[src/rtl/dff_ram_ctrl.sv]
// Parametrised flip-flop RAM with request/valid access, a one-word-per-cycle clear sweep
// and optional per-word even parity (enabled by defining DFF_RAM_PARITY_EN).
module dff_ram_ctrl #(
    parameter int DATA_W = 8,
    parameter int DEPTH  = 16,
    parameter int ADDR_W = $clog2(DEPTH)
) (
    input  logic              clk,
    input  logic              rst_n,
    input  logic              req,
    input  logic              we,
    input  logic [ADDR_W-1:0] addr,
    input  logic [DATA_W-1:0] wdata,
    input  logic              clr,
    input  logic              perr_inj,
    output logic [DATA_W-1:0] rdata,
    output logic              rvalid,
    output logic              busy,
    output logic              parity_err
);

    // state  | meaning
    // SWEEP  | writing zero to mem[ptr] each cycle, accesses dropped, busy=1
    // READY  | accesses accepted, busy=0
    localparam logic [0:0] S_READY = 1'b0;
    localparam logic [0:0] S_SWEEP = 1'b1;

    localparam logic [ADDR_W-1:0] LAST_PTR = ADDR_W'(DEPTH - 1);
    localparam bit                POW2     = (DEPTH == (1 << ADDR_W));

    logic [0:0]        state;
    logic [ADDR_W-1:0] ptr;
    logic [DATA_W-1:0] mem [DEPTH];
    logic              in_range;
    logic              acc;
    logic              wr_acc;
    logic              rd_acc;
    logic              sweep_wr;

    // Out-of-range addresses only exist when DEPTH is not a power of two.
    generate
        if (POW2) begin : g_full_range
            assign in_range = 1'b1;
        end else begin : g_part_range
            localparam logic [ADDR_W:0] DEPTH_X = ADDR_W'(DEPTH) + (ADDR_W+1)'(0);
            assign in_range = ({1'b0, addr} < DEPTH_X);
        end
    endgenerate

    assign acc      = (state == S_READY) && req && !clr;
    assign wr_acc   = acc && we && in_range;
    assign rd_acc   = acc && !we;
    assign sweep_wr = (state == S_SWEEP) && !clr;
    assign busy     = (state == S_SWEEP);

    always_ff @(posedge clk or negedge rst_n) begin
        if (!rst_n) begin
            state <= S_SWEEP;
            ptr   <= '0;
        end else if (clr) begin
            state <= S_SWEEP;
            ptr   <= '0;
        end else if (state == S_SWEEP) begin
            if (ptr == LAST_PTR) begin
                state <= S_READY;
                ptr   <= '0;
            end else begin
                ptr <= ptr + 1'b1;
            end
        end
    end

    // Storage is deliberately left out of reset; the sweep provides the clearing.
    always_ff @(posedge clk) begin
        if (sweep_wr) begin
            mem[ptr] <= '0;
        end else if (wr_acc) begin
            mem[addr] <= wdata;
        end
    end

    always_ff @(posedge clk or negedge rst_n) begin
        if (!rst_n) begin
            rdata  <= '0;
            rvalid <= 1'b0;
        end else begin
            rvalid <= rd_acc;
            if (rd_acc) begin
                rdata <= in_range ? mem[addr] : '0;
            end
        end
    end

`ifdef DFF_RAM_PARITY_EN
    logic par_mem [DEPTH];

    always_ff @(posedge clk) begin
        if (sweep_wr) begin
            par_mem[ptr] <= 1'b0;
        end else if (wr_acc) begin
            par_mem[addr] <= (^wdata) ^ perr_inj;
        end
    end

    always_ff @(posedge clk or negedge rst_n) begin
        if (!rst_n) begin
            parity_err <= 1'b0;
        end else if (rd_acc) begin
            parity_err <= in_range && ((^mem[addr]) != par_mem[addr]);
        end
    end
`else
    logic unused_perr_inj;
    assign unused_perr_inj = perr_inj;
    assign parity_err      = 1'b0;
`endif

endmodule

[config.mk]
export PLATFORM = asap7
export DESIGN_NAME = dff_ram_ctrl
export DESIGN_NICKNAME = d
export VERILOG_FILES = /design/src/rtl/dff_ram_ctrl.sv
export SDC_FILE = /design/constraint.sdc
export NUM_CORES = 1
export LEC_CHECK = 0
export BUFFER_PORTS_ARGS = -buffer_cell BUFx4_ASAP7_75t_R
export CAP_MARGIN = 20
export CORE_ASPECT_RATIO = 1.75
export CORE_MARGIN = 1
export CORE_UTILIZATION = 35
export CORNER = WC
export CTS_CLUSTER_DIAMETER = 15
export DETAILED_ROUTE_END_ITERATION = 8
export PLACE_DENSITY = 0.65
export SLEW_MARGIN = 20
export SYNTH_ARGS = -nofsm -noshare
export SYNTH_HDL_FRONTEND = slang
export SYNTH_SLANG_ARGS = --single-unit
[constraint.sdc]
# times in ps, capacitances in fF
create_clock -name clk -period 422 [get_ports clk]
set_input_delay 63.3 -clock clk [delete_from_list [all_inputs] [get_ports clk]]
set_output_delay 63.3 -clock clk [all_outputs]
set_load 3 [all_outputs]
### After elaboration in Yosys (flattened, before gate mapping)

Memories as Yosys holds them, arrays and structs flattened. A register that Yosys moved wholly into a read port is not among the register bits.
Cells that the tools add are included.

* output and inout bits: 11
* register bits: 6
* memories kept: 1
* RAM bits: 128
* input bits: 18

Memories
* mem: words 16, width 8, read ports 1, clocked after memory_dff 1, write ports 1, RTL line 33 `logic [DATA_W-1:0] mem [DEPTH];`

* reductions and logical operators: 10
* $add $sub $neg: 1
* bitwise operators: 1
* multiplexer cells: 14
* equal/unequal tests: 1

Operator list (number)
* $mux W4: 4
* $mux W1: 9
* $mux W8: 1
* $reduce_or A8 Y1: 1
* $logic_and A1 B1 Y1: 5
* $add A4 B1 Y4 const B: 1
* $eq A4 B4 Y1 const B: 1
* $logic_not A1 Y1: 3
* $reduce_bool A2 Y1: 1
* $not A1 Y1: 1

### Depth between registers and ports, before layout

Gate-level depths: netlist (run 1).

* depth after elaboration: 9
* gate-level depth with buffers: 10

### Worst setup path after synthesis (run 1)

No wires, ideal clock.

* path type: register -> register
* from: register state, in the netlist busy
* to: memory mem[8][0]
* slack: -40.0 ps
* path buffers: 5
* period minus slack after synthesis: 462.0 ps
* cell stages (with the launch flop): 11
* setup time: 28.2 ps
* arrival time: 433.8 ps
* path through: DFFASRHQNx1 -> BUFx6f -> AND3x1 -> BUFx6f -> AO21x1 -> BUFx6f -> OA211x2 -> BUFx6f -> BUFx12f -> NAND2x2 -> AO21x2

* word-level cells in the longest chain between the ends: 9
* elaborated cells between the ends (all ways): 14
* those cells by class: mux: 8; bitwise: 1; reduce/logical: 5

Ends and longest elaborated chain
* from (decl): RTL line 31 `logic [0:0] state;`
* from (signal assigned): RTL line 58 `state <= S_SWEEP;`
* from (signal assigned): RTL line 61 `state <= S_SWEEP;`
* from (signal assigned): RTL line 65 `state <= S_READY;`
* $not A1 Y1: RTL line 50 `assign acc = (state == S_READY) && req && !clr;`
* $logic_and A1 B1 Y1 (2 in a row): RTL line 50
* $logic_and A1 B1 Y1: RTL line 51 `assign wr_acc = acc && we && in_range;`
* $mux W1: RTL line 77 `end else if (wr_acc) begin`
* $mux W1: RTL line 75 `if (sweep_wr) begin`
* $mux W1 (implied by the code): RTL line 78 `mem[addr] <= wdata;`
* $reduce_or A8 Y1 (no line)
* $mux W8 (no line) (tied with other cells)
* to (decl): RTL line 33

Parallel ways exist; a longest one is shown, timed or not.

### Worst setup path after layout (run 1)

* from: register state, in the netlist busy
* to: memory mem[0][3]

Same word-level chain as after synthesis.

==> results of run 1 <==
[kinds of logic after synthesis]
group,count (synthesis)
buffers and inverters,130
other,2
and+or+nand+nor,280
DFF,142
AOI/OAI and AO/OA,228
xor gates and xnor gates,2
[state kept, by name, summed over array words and instances, names as in the netlist]
signal and cells:
rdata 8, ptr 4, mem 128, rvalid 1
busy 1
[worst register-to-register path, delay by kind of cell (launching register included)]
kind	cells	stage delay, ps
buffers and inverters	4	153
AND/OR/NAND/NOR	4	155
flip-flops	1	101
AO/OA/AOI/OAI	1	39
[synthesized netlist by cell type]
cell type      n
AOI22x1        8
OAI21x1       34
BUFx4f         2
TIELOx1        1
XNOR2x2        1
NOR2x1         3
BUFx2         38
NAND2x1       65
OR4x1         10
BUFx3         14
NAND3x1        1
OR2x2          2
DFFHQNx1     128
DFFASRHQNx1   14
OR3x1         49
AND2x2        28
AOI21x1       64
OA211x2       50
BUFx6f         7
AO21x2        22
INVx2          3
AND4x1        44
AO22x1         2
NAND2x2        7
TIEHIx1        1
XOR2x2         1
AO32x1         2
OA21x2         5
AO21x1        34
AO221x1        7
INVx1         65
BUFx12f        1
AND3x1        71
[layout make-up]
class | instances | area [um2]
fillers | 1414 | 162
multi-input cells | 510 | 52.5
flip-flops and latches | 142 | 42.6
repair buffers | 145 | 15.5
clock buffers | 27 | 7.65
well taps | 166 | 4.84
inverters | 68 | 3.03
tie cells | 15 | 0.656
clock inverters | 5 | 0.365
[through the flow]
stage | worst slack [ps] | setup TNS (ps) | std cells
after detailed placement | -31.8 | -2506 | 1029
after global placement | -28.4 | -1970 | 1029
after CTS | -28.9 | -2002 | 1074
final | -36.7 | -2472 | 1078
after floorplan | -34.8 | -1612 | 797
after global routing | -44.2 | -3931 | 1078
[what timing repair did]
item,in CTS,in global routing
endpoints found under the hold margin,15,0
resized for setup,31,13
hold buffers,3,0
gates cloned,4,3
setup buffers,6,1
endpoints found under the setup margin,127,133
pin swaps,22,27
[how the worst max path moves through the flow]
stage,endpoint,startpoint,slack [ps],cells past startpoint
floorplan,mem[8][0]$_DFFE_PP_,busy$_DFF_PN1_,-35,10
global placement,mem[0][2]$_DFFE_PP_,busy$_DFF_PN1_,-28,9
detailed placement,mem[0][2]$_DFFE_PP_,busy$_DFF_PN1_,-32,9
CTS,mem[0][2]$_DFFE_PP_,busy$_DFF_PN1_,-29,9
global route,mem[0][2]$_DFFE_PP_,busy$_DFF_PN1_,-44,9
finish,mem[0][3]$_DFFE_PP_,busy$_DFF_PN1_,-37,9
[placed cells by master, fill, tap and decap left out, types with 2 or more instances in the layout]
cell type / count
NOR2x1: 3
AO221x1: 7
BUFx2: 52
BUFx10: 3
OAI21x1: 34
OA21x2: 5
AND2x2: 26
NAND2x1: 59
INVx1: 64
BUFx6f: 48
OA211x2: 50
AO21x2: 23
BUFx12f: 2
BUFx4: 26
OR4x1: 10
AND2x4: 2
AO32x1: 2
INVx2: 4
AOI21x1: 64
INVx3: 5
BUFx3: 18
TIEHIx1: 14
AO22x1: 2
AND4x1: 43
BUFx4f: 3
DFFHQNx1: 128
AOI22x1: 8
BUFx24: 3
OR2x2: 2
AO21x1: 33
NAND2x2: 13
BUFx16f: 16
AND3x1: 69
OR3x1: 49
DFFASRHQNx1: 14
[routing by layer]
| layer | global-route usage | vias to the layer above | part of all wire |
|---|---|---|---|
| M1 | - | 2980 | - |
| M2 | 0.162 | 4381 | 0.32 |
| M3 | 0.215 | 375 | 0.59 |
| M4 | 0.0161 | 43 | 0.063 |
| M5 | 0.0259 | 0 | 0.031 |
| M6 | 0 | 0 | 0 |
| M7 | 0 | - | 0 |
[where the power goes]
part / switching, mW / leakage, nW / internal (mW)
logic: 0.0595 / 1160 / 0.0621
registers: 0.0283 / 421 / 0.369
clock network: 0.142 / 171 / 0.306
total: 0.230 / 1750 / 0.737
==> results.cfg, run 1 <==
[status]
status = complete, but fails checks
violations = setup timing

[final_layout]
fin_util = 0.440
area_delta_synth_final_pct = 23.5
final_nets = 917
stdcell_area_um2 = 127
drive_gt1_frac = 0.338
antenna_cells = 0

[critical_path]
crit_family = simple AND/OR/NAND/NOR gates
endpoint_kind = flop
worstRegToRegCells = 9
crit_type = reg2reg
cp_data_required_time_ps = 524
critPathMaxFanout = 8
crit_buf_inv = 4
worst-r2r-setup-slack_ps = -37
cp_slowest_cell = DFFASRHQNx1
critPathLaunchType = flop
r2r_end = mem[0][3]$_DFFE_PP_
critical_path_arrival_ps = 561
slowest_delay_ps = 101
reg2reg_from = busy$_DFF_PN1_
path_cells = BUFx3 > NAND3x2 > OR3x1 > BUFx6f > AND4x2 > BUFx6f > BUFx3 > NAND2x2 > AO21x1

[run]
cap_violations = 0

[synth]
synth_compound_area_frac = 0.249
synth_comb_area_leader = simple AND/OR/NAND/NOR gates
syn_area_per_cell_um2 = 0.131
syn_area_um2 = 103
synthesis.instances = 784
synth_adder_area_share = 0
ys_types = 33
synthSimpleGateAreaFrac = 0.250
seq_area_frac_synth = 0.414
yosysTopAreaCellShare = 0.362
yosys.area_share.xor_xnor = 0.00311
ys.warnings.count = 1
ys_ff_latch = 142
synth_top_area_cell = DFFHQNx1
synth_area_leaders = DFFHQNx1 (36%), AOI21x1 (7.2%), AND3x1 (6.0%), OA211x2 (5.7%), NAND2x1 (5.5%)

[detailed_routing]
wl_m2_um = 857
wl_m3_mm = 1.58
wl_per_cell_um = 2.50
detail_route.vias_per_cell = 7.22
ant_nets = 0
drt_iter0_markers = 181
m4_length_um = 171
via_count = 7779
first_pass_iters = 4
remaining_drc_errors = 0
wl_mm = 2.70

[global_routing]
grt_pass1_vias = 7062
track_usage = 0.0878
grt_max_degree = 33
grt_pass1_wl_mm = 3.93
grt.overflow.total = 0

[sta]
worstMarginPinSlew_ps = 117
hold_ws_ps = 17.7
setup_violations = 126
skew_ps = 8.83
clock.fmax_mhz = 2180
relSlewSlack = 0.635
fin_crit_sh = 1.09
layout_setup_ws_ps = -36.7
rsz0062_at_grt = true
maxSlewViolCount = 0
finalHoldViolCount = 0
finalCriticalPeriod_ps = 459

[pwr]
power_leakage_nw = 1750
total_power_uw = 969
vdd_drop_max_mv = 3.79
power_density_nw_per_um2 = 7620

[placed_design]
gp_congestion = 0.579
hpwlAfterDp_mm = 2.02
port_buffers = 26
placed_cell_area_um2 = 116

[floorplan]
die_y_um = 24.7
die_area_um2 = 370
rows = 83
die_x_um = 15.0
initial_core_util = 0.356
core_um2 = 289
ios = 29

[clock_network]
cts-root-buf = BUFx8
htreeDepth = 4
clkLatencyLatePin_ps = 114
path_clk_slew_ps = 18
clockBufferDepth = 2
cts_tree = built
cts.sinks = 142
cts-buffers-inserted = 17

[worst_hold_path]
worstHoldPathType = in2async
Power figures use the tool's default switching activity.
==> inputs of run 2 (changes only) <==
- CTS_BUF_LIST: default -> BUFx8_ASAP7_75t_R
- SKIP_CTS_REPAIR_TIMING: default -> 1
==> run 2 against run 1 <==
The flow still finishes with violations (setup timing). Power decreased by 20%. Sequential power is essentially flat. Combinational power hardly changed. Critical path depth shrank 1. Clock skew down 3.2 ps. Routed wire length fell by 0.44%. Design area shrank 3.1%. Via count about the same. Critical endpoint is now mem[6][4]$_DFFE_PP_. Largest power group is now sequential cells.
==> results.cfg, run 2 (same netlist as run 1, synthesis figures left out) <==
[status]
status = complete, but fails checks
violations = setup timing

[global_routing]
grt_max_degree = 33
grt.overflow.total = 0
track_usage = 0.0851
grt_pass1_vias = 6893
grt_pass1_wl_mm = 3.83

[placed_design]
hpwlAfterDp_mm = 2.02
preCtsSetupSlack_ps = -31.8
gp_congestion = 0.579
dp_cells = 1029
port_buffers = 26

[worst_hold_path]
hold_start = clr
worstHoldPathType = in2reg

[run]
cap_violations = 0

[final_layout]
reg.largest.list = mem: 128 flops, rdata: 8 flops, ptr: 4 flops
antenna_cells = 0
multiInputGateArea_um2 = 52.7
final_nets = 914
drive_gt1_frac = 0.334
regMostFlops = mem
seqCellArea_um2 = 42.6
fillers = 1445
largest_register_ff_count = 128
area_delta_synth_final_pct = 19.7
final_common_cell = DFFHQNx1
final_cell_mix = DFFHQNx1 (128), AND3x1 (68), INVx1 (65), AOI21x1 (64), NAND2x1 (59)
final_cells = 1075

[critical_path]
endpoint_kind = flop
reg2reg_from = busy$_DFF_PN1_
worst-r2r-setup-slack_ps = -38
critical_path_arrival_ps = 533
cp-endpoint = mem[6][4]$_DFFE_PP_
path_common_cell = BUFx3
slowest_delay_ps = 104
r2r_end = mem[6][4]$_DFFE_PP_
critPathLaunchType = flop
path_cells = BUFx3 > NAND3x2 > BUFx3 > OA21x2 > OA211x2 > BUFx3 > AND4x1 > AO21x2
cp_data_required_time_ps = 494
cp_slowest_cell = DFFASRHQNx1
critPathMaxFanout = 6
crit_type = reg2reg
worstRegToRegCells = 8
crit_path_start = busy$_DFF_PN1_

[floorplan]
core_um2 = 289
ios = 29
die_area_um2 = 370
initial_core_util = 0.356
rows = 83
die_y_um = 24.7
die_x_um = 15.0

[sta]
final.setup.tns_ps = -2458
setup_violations = 126
fin_crit_sh = 1.09
skew_ps = 5.61
relSlewSlack = 0.652
finalHoldViolCount = 0
finalCriticalPeriod_ps = 460
worstMarginPinSlew_ps = 111
clock.fmax_mhz = 2170
rsz0062_at_grt = true
layout_setup_ws_ps = -38.4
hold_ws_ps = 21.0
maxSlewViolCount = 0

[detailed_routing]
wl_per_cell_um = 2.50
via_count = 7780
ant_nets = 0
drt_iter0_markers = 157
remaining_drc_errors = 0
detail_route.vias_per_cell = 7.24
wl_mm = 2.69
first_pass_iters = 4

[clock_network]
cts.sinks = 142
cts-root-buf = BUFx8
clkLatencyLatePin_ps = 92
cts-buffers-inserted = 17
path_clk_slew_ps = 24
cts_tree = built
htreeDepth = 4
clockBufferDepth = 2

[pwr]
vdd_drop_max_mv = 2.69
power_density_nw_per_um2 = 6260
power_leakage_nw = 1650
## run 2: cell count changes in the layout (fill, tap and decap cells not counted), sizes merged
cell  change
INV       +7
BUF      -10
## run 2: critical path, delay by kind of cell (launching register included)
family	cells	cell delay [ps]
buf+inv	3	127
compound gates	3	129
flops	1	104
simple gates	2	76
## run 2: per-layer routing
layer	routed length, um	vias up	GRT usage
M1	-	2974	-
M2	852	4376	0.159
M3	1600	387	0.209
M4	168	43	0.0166
M5	69	0	0.0212
M6	0	0	0
M7	0	-	0
## run 2: report_power, final
part	switching (mW)	internal, mW	leakage [nW]
Clock	0.121	0.133	78.0
Sequential	0.0285	0.367	421
Combinational	0.0592	0.0616	1150
## run 2: per-stage QoR
stage	power, mW	util	cell area, um2
5_1_grt	0.790	0.426	123
6_report	0.772	0.426	123
2_1_floorplan	0.492	-	104
3_3_place_gp	0.522	0.401	116
4_1_cts	0.767	0.416	120
3_5_place_dp	0.523	0.401	116
## run 2: worst min-delay path by stage
stage / to / cells past startpoint
2_1_floorplan: busy$_DFF_PN1_ / 0
3_3_place_gp: mem[15][5]$_DFFE_PP_ / 1
3_5_place_dp: mem[15][5]$_DFFE_PP_ / 1
4_1_cts: rvalid$_DFF_PN0_ / 1
5_1_grt: busy$_DFF_PN1_ / 2
6_report: busy$_DFF_PN1_ / 2
## run 2: final cells by class
cell class	count	area share
multi-input combinational	510	0.427
clock inverter	12	0.00686
inverter	68	0.0246
clock buffer	20	0.0284
sequential	142	0.346
timing repair buffer	142	0.122
tie	15	0.00532
tap	166	0.0393
